## src/rtl/mod5_pkg.sv

```systemverilog
// mod5_pkg: shared state encoding and mod-5 position constants
package mod5_pkg;
  typedef enum logic [1:0] {IDLE, SEEK, FIN, GAPW} state_t;
  localparam int MOD = 5;
  localparam logic [2:0] POS_MAX = 3'd4;
endpackage

```

## src/rtl/mod5_dir.sv

```systemverilog
// mod5_dir: shortest-path direction and enable between two mod-5 positions
module mod5_dir
  import mod5_pkg::*;
(
  input  logic [2:0] pos,
  input  logic [2:0] target,
  output logic       en,
  output logic       up
);
  logic [3:0] d;
  // forward distance (target - pos) mod 5; 1..2 is shorter going up, 3..4 going down
  always_comb begin
    d = {1'b0, target} + (target >= pos ? 4'd0 : 4'(MOD)) - {1'b0, pos};
    en = d != 4'd0;
    up = d == 4'd1 || d == 4'd2;
  end
endmodule

```

## src/rtl/mod5_seek_arb.sv

```systemverilog
// mod5_seek_arb: round-robin arbiter steering a mod-5 up/down counter to a requester's target
module mod5_seek_arb
  import mod5_pkg::*;
#(
  parameter int GAP = 1
) (
  input  logic       clk,
  input  logic       rst,
  input  logic [1:0] req,
  input  logic [2:0] tgt0,
  input  logic [2:0] tgt1,
  output logic [1:0] gnt,
  output logic [1:0] done,
  output logic [1:0] err,
  output logic       cnt_en,
  output logic       cnt_up,
  output logic [2:0] pos,
  output logic       busy
);
  state_t state, nxt;
  logic [2:0] tgt, gcnt;
  logic own, rr, e0, e1, pick, en, up;
  mod5_dir u_dir (.pos(pos), .target(tgt), .en(en), .up(up));
  assign e0 = req[0] && tgt0 <= POS_MAX;
  assign e1 = req[1] && tgt1 <= POS_MAX;
  // rr holds the last served requester, so on contention the other one wins
  assign pick = (e0 && e1) ? !rr : e1;
  // next state and outputs, all decoded from registered state (err also looks at live req/targets)
  always_comb begin
    nxt = state == IDLE ? ((e0 || e1) ? SEEK : IDLE)
        : state == SEEK ? (!req[own] ? (GAP == 0 ? IDLE : GAPW) : (en ? SEEK : FIN))
        : state == FIN  ? (GAP == 0 ? IDLE : GAPW)
        : (int'(gcnt) == GAP - 1 ? IDLE : GAPW);
    gnt = (state == SEEK || state == FIN) ? (own ? 2'b10 : 2'b01) : 2'b00;
    done = state == FIN ? gnt : 2'b00;
    err = (state == IDLE && !rst) ? {req[1] && tgt1 > POS_MAX, req[0] && tgt0 > POS_MAX} : 2'b00;
    cnt_en = state == SEEK && en;
    cnt_up = state == SEEK && up;
    busy = state != IDLE;
  end
  // falling-edge state, position model, grant latch and round-robin pointer
  always_ff @(negedge clk or posedge rst) begin
    if (rst) begin
      state <= IDLE;
      pos <= 3'd0;
      tgt <= 3'd0;
      own <= 1'b0;
      rr <= 1'b1;
      gcnt <= 3'd0;
    end else begin
      state <= nxt;
      if (cnt_en) pos <= cnt_up ? (pos == POS_MAX ? 3'd0 : pos + 3'd1) : (pos == 3'd0 ? POS_MAX : pos - 3'd1);
      if (state == IDLE && (e0 || e1)) begin
        own <= pick;
        tgt <= pick ? tgt1 : tgt0;
      end
      if (state == FIN || (state == SEEK && !req[own])) rr <= own;
      gcnt <= state == GAPW ? gcnt + 3'd1 : 3'd0;
    end
  end
endmodule

```

## config.mk

```make
export PLATFORM = asap7
export DESIGN_NAME = mod5_seek_arb
export DESIGN_NICKNAME = d
export VERILOG_FILES = /design/src/rtl/mod5_pkg.sv /design/src/rtl/mod5_dir.sv /design/src/rtl/mod5_seek_arb.sv
export SDC_FILE = /design/constraint.sdc
export NUM_CORES = 1
export LEC_CHECK = 0
export ABC_AREA = 1
export BUFFER_PORTS_ARGS = -buffer_cell BUFx2_ASAP7_75t_R
export CORE_AREA = 2.5 2.5 10 8
export CORNER = BC
export DETAILED_ROUTE_END_ITERATION = 6
export DIE_AREA = 0 0 12.5 10.5
export PLACE_DENSITY_LB_ADDON = 0.08
export SYNTH_ARGS = -nofsm -noshare
export SYNTH_HDL_FRONTEND = slang
export SYNTH_SLANG_ARGS = --single-unit
```

## constraint.sdc

```tcl
# times in ps, capacitances in fF
create_clock -name clk -period 290 [get_ports clk]
set_input_delay 58 -clock clk [delete_from_list [all_inputs] [get_ports clk]]
set_output_delay 58 -clock clk [all_outputs]
set_load 3 [all_outputs]
```

## Yosys cells after proc, flatten, opt, wreduce, memory -nomap -nowiden

Index checks and enable logic that the tools add are counted.

| storage, ports and cells | value |
|---|---|
| register bits | 13 |
| input port bits | 10 |
| output and inout bits | 12 |
| word-level logic and storage cells | 65 |

| cells by class | value |
|---|---|
| magnitude comparators | 6 |
| eq/ne operators | 6 |
| muxes and demuxes | 20 |
| $add $sub $neg | 5 |
| reductions and logical operators | 22 |

Operator list:

| cell | count |
|---|---|
| $mux 2 | 10 |
| $mux 3 | 6 |
| $logic_and 1x1->1 | 10 |
| $add 3x1->3 const B | 2 |
| $gt 3x3->1 const B | 2 |
| $le 3x3->1 const B | 2 |
| $logic_not 3->1 | 2 |
| $add 3x4->4 | 1 |
| $eq 2x2->1 const B | 2 |
| $eq 4x1->1 const B | 1 |
| $eq 4x2->1 const B | 1 |
| $logic_or 1x1->1 | 4 |
| $mux 1 | 4 |
| $reduce_bool 4->1 | 1 |
| $sub 4x3->4 | 1 |
| $eq 3x3->1 const B | 1 |
| $ge 3x3->1 | 1 |
| $logic_not 1->1 | 3 |
| $sub 3x1->3 const B | 1 |
| $eq 2x1->1 const B | 1 |
| $logic_not 2->1 | 1 |
| $lt 1x2->1 const B | 1 |
| $reduce_bool 2->1 | 1 |

## Longest topological paths before layout

Gate-level depths: netlist (run 1).

| depth | value |
|---|---|
| depth in word-level cells | 9 |
| gate-level depth with buffers | 14 |
| mapped depth without buffers | 13 |

## Hierarchy

A second synthesis (run 1) with hierarchy kept.

| unflattened totals | value |
|---|---|
| cells, all modules | 159 |
| area total of the unflattened synthesis | 18.779 um^2 |

By module, submodules not included:

| module | area each (um^2) | seq. area each (um^2) | cells an instance | instances |
|---|---|---|---|---|
| mod5_seek_arb | 14.828 | 4.928 | 124 | 1 |
| mod5_dir | 3.951 | 0.000 | 35 | 1 |

==> impl_metrics.yaml, run 1 <==
setup_path:
  max_stage_delay_ps: 54
  worstRegToRegCells: 12
  arrival_ps: 421
  r2r-start: "pos[0]"
  crit_slowest_cell: "DFFASRHQNx1"
  path_buf_inv: 4
  end_kind: "output port"
  crit_family: "buffers and inverters"
  worstSetupStartpointType: "flop"
  path_max_fanout: 2
  cp_cell_sequence: "BUFx3 > XNOR2x2 > NOR2x2 > FAx1 > INVx1 > AOI21x1 > NOR2x1 > NAND2x2 > INVx2 > BUFx6f"
  r2r_end: "state[0]"
  crit_type: "reg2out"
  cp.required_ps: 232
  r2r_slack_ps: 7
synthesis:
  ys_ff_latch: 13
  netlist_area_um2: 17.8
  yosysTopAreaCell: "DFFASRHQNx1"
  synth_top_area_share_pct: 27.6
  synthCells: 150
  syn_avg_cell_area_um2: 0.119
  yosysWarnings: 1
  synth_cell_types: 28
  synth_async_sr_flop_share_pct: 100
  ys_seq_area_share_pct: 27.6
  ys.flop_type: "DFFASRHQNx1"
  yosys-top-cells-area: "DFFASRHQNx1 28%, NOR2x1 8.3%, OAI21x1 6.5%, XOR2x2 6.3%, INVx1 5.9%"
finish:
  stdcell_count: 305
  utilization_pct: 79.1
  antenna_cells: 0
  areaGrowthSynthToFinish_pct: 69.4
  drive_gt1_share_pct: 55.8
  fin_nets: 279
timing:
  hold_ws_ps: 50.7
  finClkSkew_ps: 4.40
  slew_headroom_pct: 83.8
  tightest_slew_ps: 51.8
  rsz0062_at_grt: "yes"
  setup_viol: 15
  slew_viol_final: 0
  hold_viol_final: 0
  timing.final.ws_setup_ps: -189
place:
  dp_slack_ps: -154
  place.gp.congestion: 0.543
  io_buffers: 21
  place_hpwl_um: 359
  dp_cells: 262
detailed_routing:
  routed-wl-m3_um: 233
  dr_wl_m4_um: 42
  maxUsedRoutingLayer: "M5"
  ant_nets: 0
  route.detailed.drc: 0
  drt-total-wl_um: 457
  vias: 1691
  first_pass_iters: 3
  m2_length_um: 165
  wl_per_cell_um: 1.50
  viasPerCell: 5.54
  drt_iter0_drc: 26
cts:
  cts_root_buffer: "BUFx2"
  cts_tree: "built"
  ctsHoldBuffers: 0
  cts_buffer_depth: 2
  clkSinkCount: 13
  cts_max_level: 1
  path_clk_slew_ps: 11
  clock_latency_ps: 43
  cts_buffers: 3
global_routing:
  grt_pass1_vias: 1703
  grt.total_usage_pct: 4.15
  grt_pass1_wl_um: 719
  grt_start_max_net_pins: 9
  grt_overflow: 0
floorplan:
  initial_core_util_pct: 46.7
  core_area_um2: 38.2
  rows: 19
  fp.dieW_um: 12.5
  die_h_um: 10.5
  top_level_ports: 22
  die_area_um2: 131
worst_hold_path:
  hold_end: "rr"
  hold_class: "reg2reg"
  whs_path_depth: 2
  worst_hold_startpoint: "rr"
outcome:
  status: "finished with violations"
  failed_checks: "negative setup slack"
run:
  maxCapViolCount: 0
==> registers in the layout, indices dropped and copies added (netlist names) <==
register / cells
gcnt: 3
pos: 3
tgt: 3
state: 2
own: 1
rr: 1
==> through the flow <==
stage	cell area, um2	TNS, ps
floorplan	19.1	-507
global placement	25.2	-764
detailed placement	25.2	-794
CTS	29.1	-1055
global route	30.2	-1142
finish	30.2	-1060
==> routing by layer <==
| metal | up-vias | track usage (%) |
|---|---|---|
| M2 | 894 | 8.15 |
| M4 | 23 | 2.54 |
| M1 | 691 | - |
| M7 | - | 0 |
| M6 | 0 | 0 |
| M3 | 83 | 8.46 |
| M5 | 0 | 0.997 |
==> cells in the mapped netlist (all sizes together) (2+ instances only) <==
cell type	instances
AND2	11
AND3	9
AO21	10
AOI21	8
BUF	6
DFFASRHQN	13
INV	27
NAND2	12
NOR2	18
OA21	8
OAI21	10
OAI22	2
XNOR2	2
XOR2	7
==> cell families after synthesis <==
| logic type | after synthesis | synth area share, % |
|---|---|---|
| XOR/XNOR | 9 | 8.09 |
| buffers and inverters | 33 | 10.3 |
| other | 1 | 0.245 |
| adder cells (fa/ha/maj) | 1 | 1.14 |
| AO/OA/AOI/OAI | 40 | 24.4 |
| flip-flops | 13 | 27.6 |
| AND/OR/NAND/NOR | 53 | 28.2 |
==> repair_timing <==
| item | 4_1_cts | 5_1_grt |
|---|---|---|
| gates resized for setup | 52 | 4 |
| setup buffers | 18 | 14 |
| pin swaps | 14 | 15 |
| endpoints found under the setup margin | 15 | 15 |
==> worst max-delay path by stage <==
stage                     startpoint  endpoint  slack (ps)  cells after the start
after floorplan               pos[0]    cnt_up        -177                     12
after global placement        pos[0]    cnt_up        -145                     12
after detailed placement      pos[0]    cnt_up        -154                     12
after CTS                     tgt[1]    cnt_up        -191                     11
after global routing          pos[0]    cnt_up        -201                     12
final                         pos[0]    cnt_up        -189                     10
==> cell type report <==
| class | count | area, um2 |
|---|---|---|
| flip-flops and latches | 13 | 4.93 |
| tie cells | 13 | 0.569 |
| fillers | 204 | 8.00 |
| clock inverters | 14 | 0.642 |
| well taps | 38 | 1.11 |
| clock buffers | 3 | 0.219 |
| multi-input cells | 103 | 11.5 |
| repair buffers | 95 | 9.74 |
| inverters | 26 | 1.55 |
==> worst min-delay path: cells and delay by family, from the launching register on <==
| kind | cells | cell delay, ps |
|---|---|---|
| DFF | 1 | 38 |
| buffers and inverters | 1 | 9 |
| AOI/OAI and AO/OA | 1 | 16 |
==> layout by cell type, fill, tap and decap left out, types with 5 or more instances in the layout <==
master,netlist,layout
XOR2x2,7,7
AO21x1,10,10
NOR2x1,17,16
AND3x1,9,5
INVx2,1,5
INVx3,1,5
OAI21x1,10,10
TIEHIx1,1,13
BUFx3,2,68
AOI21x1,8,8
NAND2x1,9,9
OA21x2,8,8
BUFx2,3,9
BUFx6f,1,16
INVx1,24,26
AND2x2,11,9
DFFASRHQNx1,13,13
Power of run 1 is left out: the tool's default activity adds up to more than one toggle a clock period on the data nets, which glitch-free logic cannot reach.
==> run 2: changes to the inputs <==
==> constraint.sdc (replaced) <==
# times in ps, capacitances in fF
create_clock -name clk -period 570 [get_ports clk]
set_input_delay 114 -clock clk [delete_from_list [all_inputs] [get_ports clk]]
set_output_delay 114 -clock clk [all_outputs]
set_load 3 [all_outputs]
==> impl_metrics.yaml, run 2 (synthesized netlist as in run 1, its figures left out) <==
outcome:
  status: "finished with violations"
  failed_checks: "negative setup slack"
cts:
  clkSinkCount: 13
  ctsHoldBuffers: 0
  cts_buffers: 3
  cts_tree: "built"
  clock_latency_ps: 41
  cts_max_level: 1
  cts_buffer_depth: 2
  cts_root_buffer: "BUFx2"
  path_clk_slew_ps: 9
detailed_routing:
  wl_per_cell_um: 1.41
  drt_iter0_drc: 15
  viasPerCell: 5.54
  first_pass_iters: 2
  route.detailed.drc: 0
  drt-total-wl_um: 398
  ant_nets: 0
  vias: 1567
run:
  maxCapViolCount: 0
global_routing:
  gr-usage-m3_pct: 6.95
  grt.busiest_layer: "M2"
  use_m4_pct: 2.79
  grt_pass1_wl_um: 651
  grt_start_max_net_pins: 15
  m2_usage_pct: 7.85
  grt_pass1_vias: 1493
  grt_overflow: 0
  grt.total_usage_pct: 3.82
timing:
  tightest_slew_ps: 44.4
  rsz0062_at_grt: "yes"
  setup_viol: 2
  slew_viol_final: 0
  slew_headroom_pct: 86.1
  timing.final.ws_setup_ps: -106
  hold_viol_final: 0
  finClkSkew_ps: 3.62
finish:
  fin_nets: 257
  layout_common_cells: "54 x BUFx3, 35 x INVx1, 19 x BUFx2, 17 x NOR2x1"
  drive_gt1_share_pct: 46.1
  antenna_cells: 0
  top_regs: "gcnt: 3 flops, pos: 3 flops, tgt: 3 flops"
  utilization_pct: 68.2
  final_common_cell: "BUFx3"
  areaGrowthSynthToFinish_pct: 46.2
  nFillCells: 229
place:
  io_buffers: 21
  place.gp.congestion: 0.526
  place_hpwl_um: 330
floorplan:
  fp.dieW_um: 12.5
  die_h_um: 10.5
  top_level_ports: 22
  die_area_um2: 131
  rows: 19
  initial_core_util_pct: 46.7
  core_area_um2: 38.2
setup_path:
  arrival_ps: 562
  cp.required_ps: 456
  worstSetupStartpointType: "flop"
  crit_type: "reg2out"
  startpoint: "pos[0]"
  r2r-start: "pos[0]"
  end_kind: "output port"
  path_max_fanout: 3
worst_hold_path:
  hold_class: "reg2reg"
  worst_hold_startpoint: "rr"
-- run 2: changes by cell type in the layout (fill, tap and decap cells not counted), sizes merged --
cell / change
BUF: -22
-- run 2: timing repair --
| action | CTS | global route |
|---|---|---|
| setup buffers | 8 | 10 |
| pin swaps | 6 | 5 |
| gates cloned | 0 | 0 |
| gates resized for setup | 6 | 4 |
| endpoints found under the setup margin | 4 | 6 |
-- run 2: metrics by stage --
stage                     setup WS (ps)  setup TNS (ps)  cell area (um2)  hold slack (ps)  instances
after detailed placement          -67.7            -118             23.5             50.1        250
after global routing               -120            -223             26.1             52.2        283
after floorplan                   -93.4            -167             18.4             44.6        162
after CTS                          -108            -200             25.2             50.2        273
after global placement            -60.2            -105             23.5             49.4        250
final                              -106            -196             26.1             49.8        283
-- run 2: final timing paths --
path / to / slack, ps / depth (start not counted)
min in group asynchronous: gcnt[1] / 373 / 3
hold / removal: rr / 50 / 2
setup / recovery: cnt_up / -106 / 12
max in group asynchronous: rr / 167 / 3
hold reg to reg: rr / 50 / 2
setup reg to reg: pos[1] / 293 / 13
-- run 2: critical path, stage by stage, from the launching register on --
cell and delay (ps):
DFFASRHQNx1 57, INVx6 8, NAND2x2 9, OAI21x1 10, AOI21x1 16, NOR2x2 13
FAx1 42, INVx1 18, BUFx3 16, AOI21x1 11, NAND2x2 13, INVx2 7
BUFx6f 13
-- run 2: area by class of cell --
type                       count  area [um2]  share of cell area, %
sequential                    13        4.93                   18.9
inverter                      26        1.28                   4.92
multi-input combinational    103        11.0                   42.3
clock inverter                14       0.612                   2.35
clock buffer                   3       0.219                  0.838
tie                           13       0.569                   2.18
timing repair buffer          73        6.33                   24.3
tap                           38        1.11                   4.25
-- run 2: per-layer routing --
layer	up-vias	share of wire, %	wire length, um
M4	26	12	46
M2	814	37	149
M1	647	-	-
M6	0	0	0
M5	0	3.8	15
M7	-	0	0
M3	80	47	186
Power of run 2 is left out for the same reason.
==> run 3: changes to the inputs <==
--- a/config.mk
+++ b/config.mk
@@ -11,7 +11,7 @@
 export CORNER = BC
 export DETAILED_ROUTE_END_ITERATION = 6
 export DIE_AREA = 0 0 12.5 10.5
-export PLACE_DENSITY_LB_ADDON = 0.08
+export PLACE_DENSITY = 0.67
 export SYNTH_ARGS = -nofsm -noshare
 export SYNTH_HDL_FRONTEND = slang
 export SYNTH_SLANG_ARGS = --single-unit
==> impl_metrics.yaml, run 3 (synthesized netlist as in run 1, its figures left out) <==
setup_path:
  worstSetupStartpointType: "flop"
  cp.required_ps: 456
  arrival_ps: 560
  path_max_fanout: 2
  crit_type: "reg2out"
  end_kind: "output port"
detailed_routing:
  route.detailed.drc: 0
  viasPerCell: 5.59
  ant_nets: 0
  vias: 1582
  drt_iter0_drc: 14
  first_pass_iters: 2
  drt-total-wl_um: 392
  wl_per_cell_um: 1.39
cts:
  clkSinkCount: 13
  clock_latency_ps: 41
  cts_buffers: 3
  ctsHoldBuffers: 0
  cts_buffer_depth: 2
  cts_tree: "built"
  cts_root_buffer: "BUFx2"
  cts_max_level: 1
  path_clk_slew_ps: 9
outcome:
  status: "finished with violations"
  failed_checks: "negative setup slack"
floorplan:
  die_h_um: 10.5
  initial_core_util_pct: 46.7
  rows: 19
  core_area_um2: 38.2
  die_area_um2: 131
  top_level_ports: 22
  fp.dieW_um: 12.5
timing:
  slew_viol_final: 0
  finClkSkew_ps: 3.55
  rsz0062_at_grt: "yes"
  timing.final.ws_setup_ps: -104
  hold_ws_ps: 50.3
  slew_headroom_pct: 87.5
  tightest_slew_ps: 40.1
  setup_viol: 2
  hold_viol_final: 0
  fin_tns_setup_ps: -192
finish:
  nFillCells: 219
  design_area_um2: 26.0
  final_common_cell: "BUFx3"
  fin_nets: 257
  areaGrowthSynthToFinish_pct: 45.8
  drive_gt1_share_pct: 45.7
  antenna_cells: 0
  layout_common_cells: "51 x BUFx3, 36 x INVx1, 22 x BUFx2, 17 x NOR2x1"
  top_regs: "gcnt: 3 flops, pos: 3 flops, tgt: 3 flops"
global_routing:
  grt_overflow: 0
  grt.total_usage_pct: 3.81
  grt_pass1_wl_um: 654
  grt_pass1_vias: 1551
  grt_start_max_net_pins: 15
run:
  maxCapViolCount: 0
place:
  place.gp.congestion: 0.543
  placed_area_um2: 23.6
  place_hpwl_um: 329
  io_buffers: 21
worst_hold_path:
  hold_class: "reg2reg"
[run 3: cell count changes in the layout (fill, tap and decap cells not counted)]
cell | previous run | this run
BUFx3 | 54 | 51
BUFx2 | 19 | 22
INVx2 | 3 | 2
INVx1 | 35 | 36
[run 3: stage by stage]
step                utilization, %  setup WS, ps  instances
floorplan                        -         -93.4        162
global placement              61.7         -60.1        250
detailed placement            61.7         -64.7        250
CTS                           65.8          -106        273
global route                  68.1          -117        283
finish                        68.1          -104        283
[run 3: metal layers]
metal	part of all wire, %	track usage (%)	wire length [um]
M7	0	0	0
M6	0	0	0
M5	4.3	1.40	17
M4	11	2.54	45
M3	49	7.32	193
M2	34	7.40	135
[run 3: final timing paths]
check / from / to / slack (ps) / cells past startpoint
max in group asynchronous: rst / rr / 169 / 3
min: rr / rr / 50 / 2
max reg2reg: pos[0] / pos[1] / 286 / 13
min reg2reg: rr / rr / 50 / 2
max: pos[0] / cnt_up / -104 / 10
min in group asynchronous: rst / gcnt[2] / 373 / 3
[run 3: cell type report]
class	count	area, um2	share of cell area, %
sequential	13	4.93	18.9
multi-input combinational	103	11.0	42.4
timing repair buffer	73	6.28	24.1
inverter	26	1.27	4.87
tap	38	1.11	4.26
tie	13	0.569	2.18
clock buffer	3	0.219	0.840
clock inverter	14	0.612	2.35
[run 3: repair_timing]
item | CTS | global route
resized for setup | 5 | 1
pin swaps | 6 | 7
setup endpoints to repair | 4 | 4
setup buffers | 7 | 11
endpoints found under the hold margin | 0 | 0
[run 3: worst max-delay path: stages, from the launching register on]
cell and delay (ps):
DFFASRHQNx1 53, BUFx3 20, XNOR2x2 28, NOR2x2 11
FAx1 38, INVx1 17, AOI21x1 16, NOR2x1 17
NAND2x2 12, INVx2 7, BUFx6f 13
Power of run 3 is left out for the same reason.
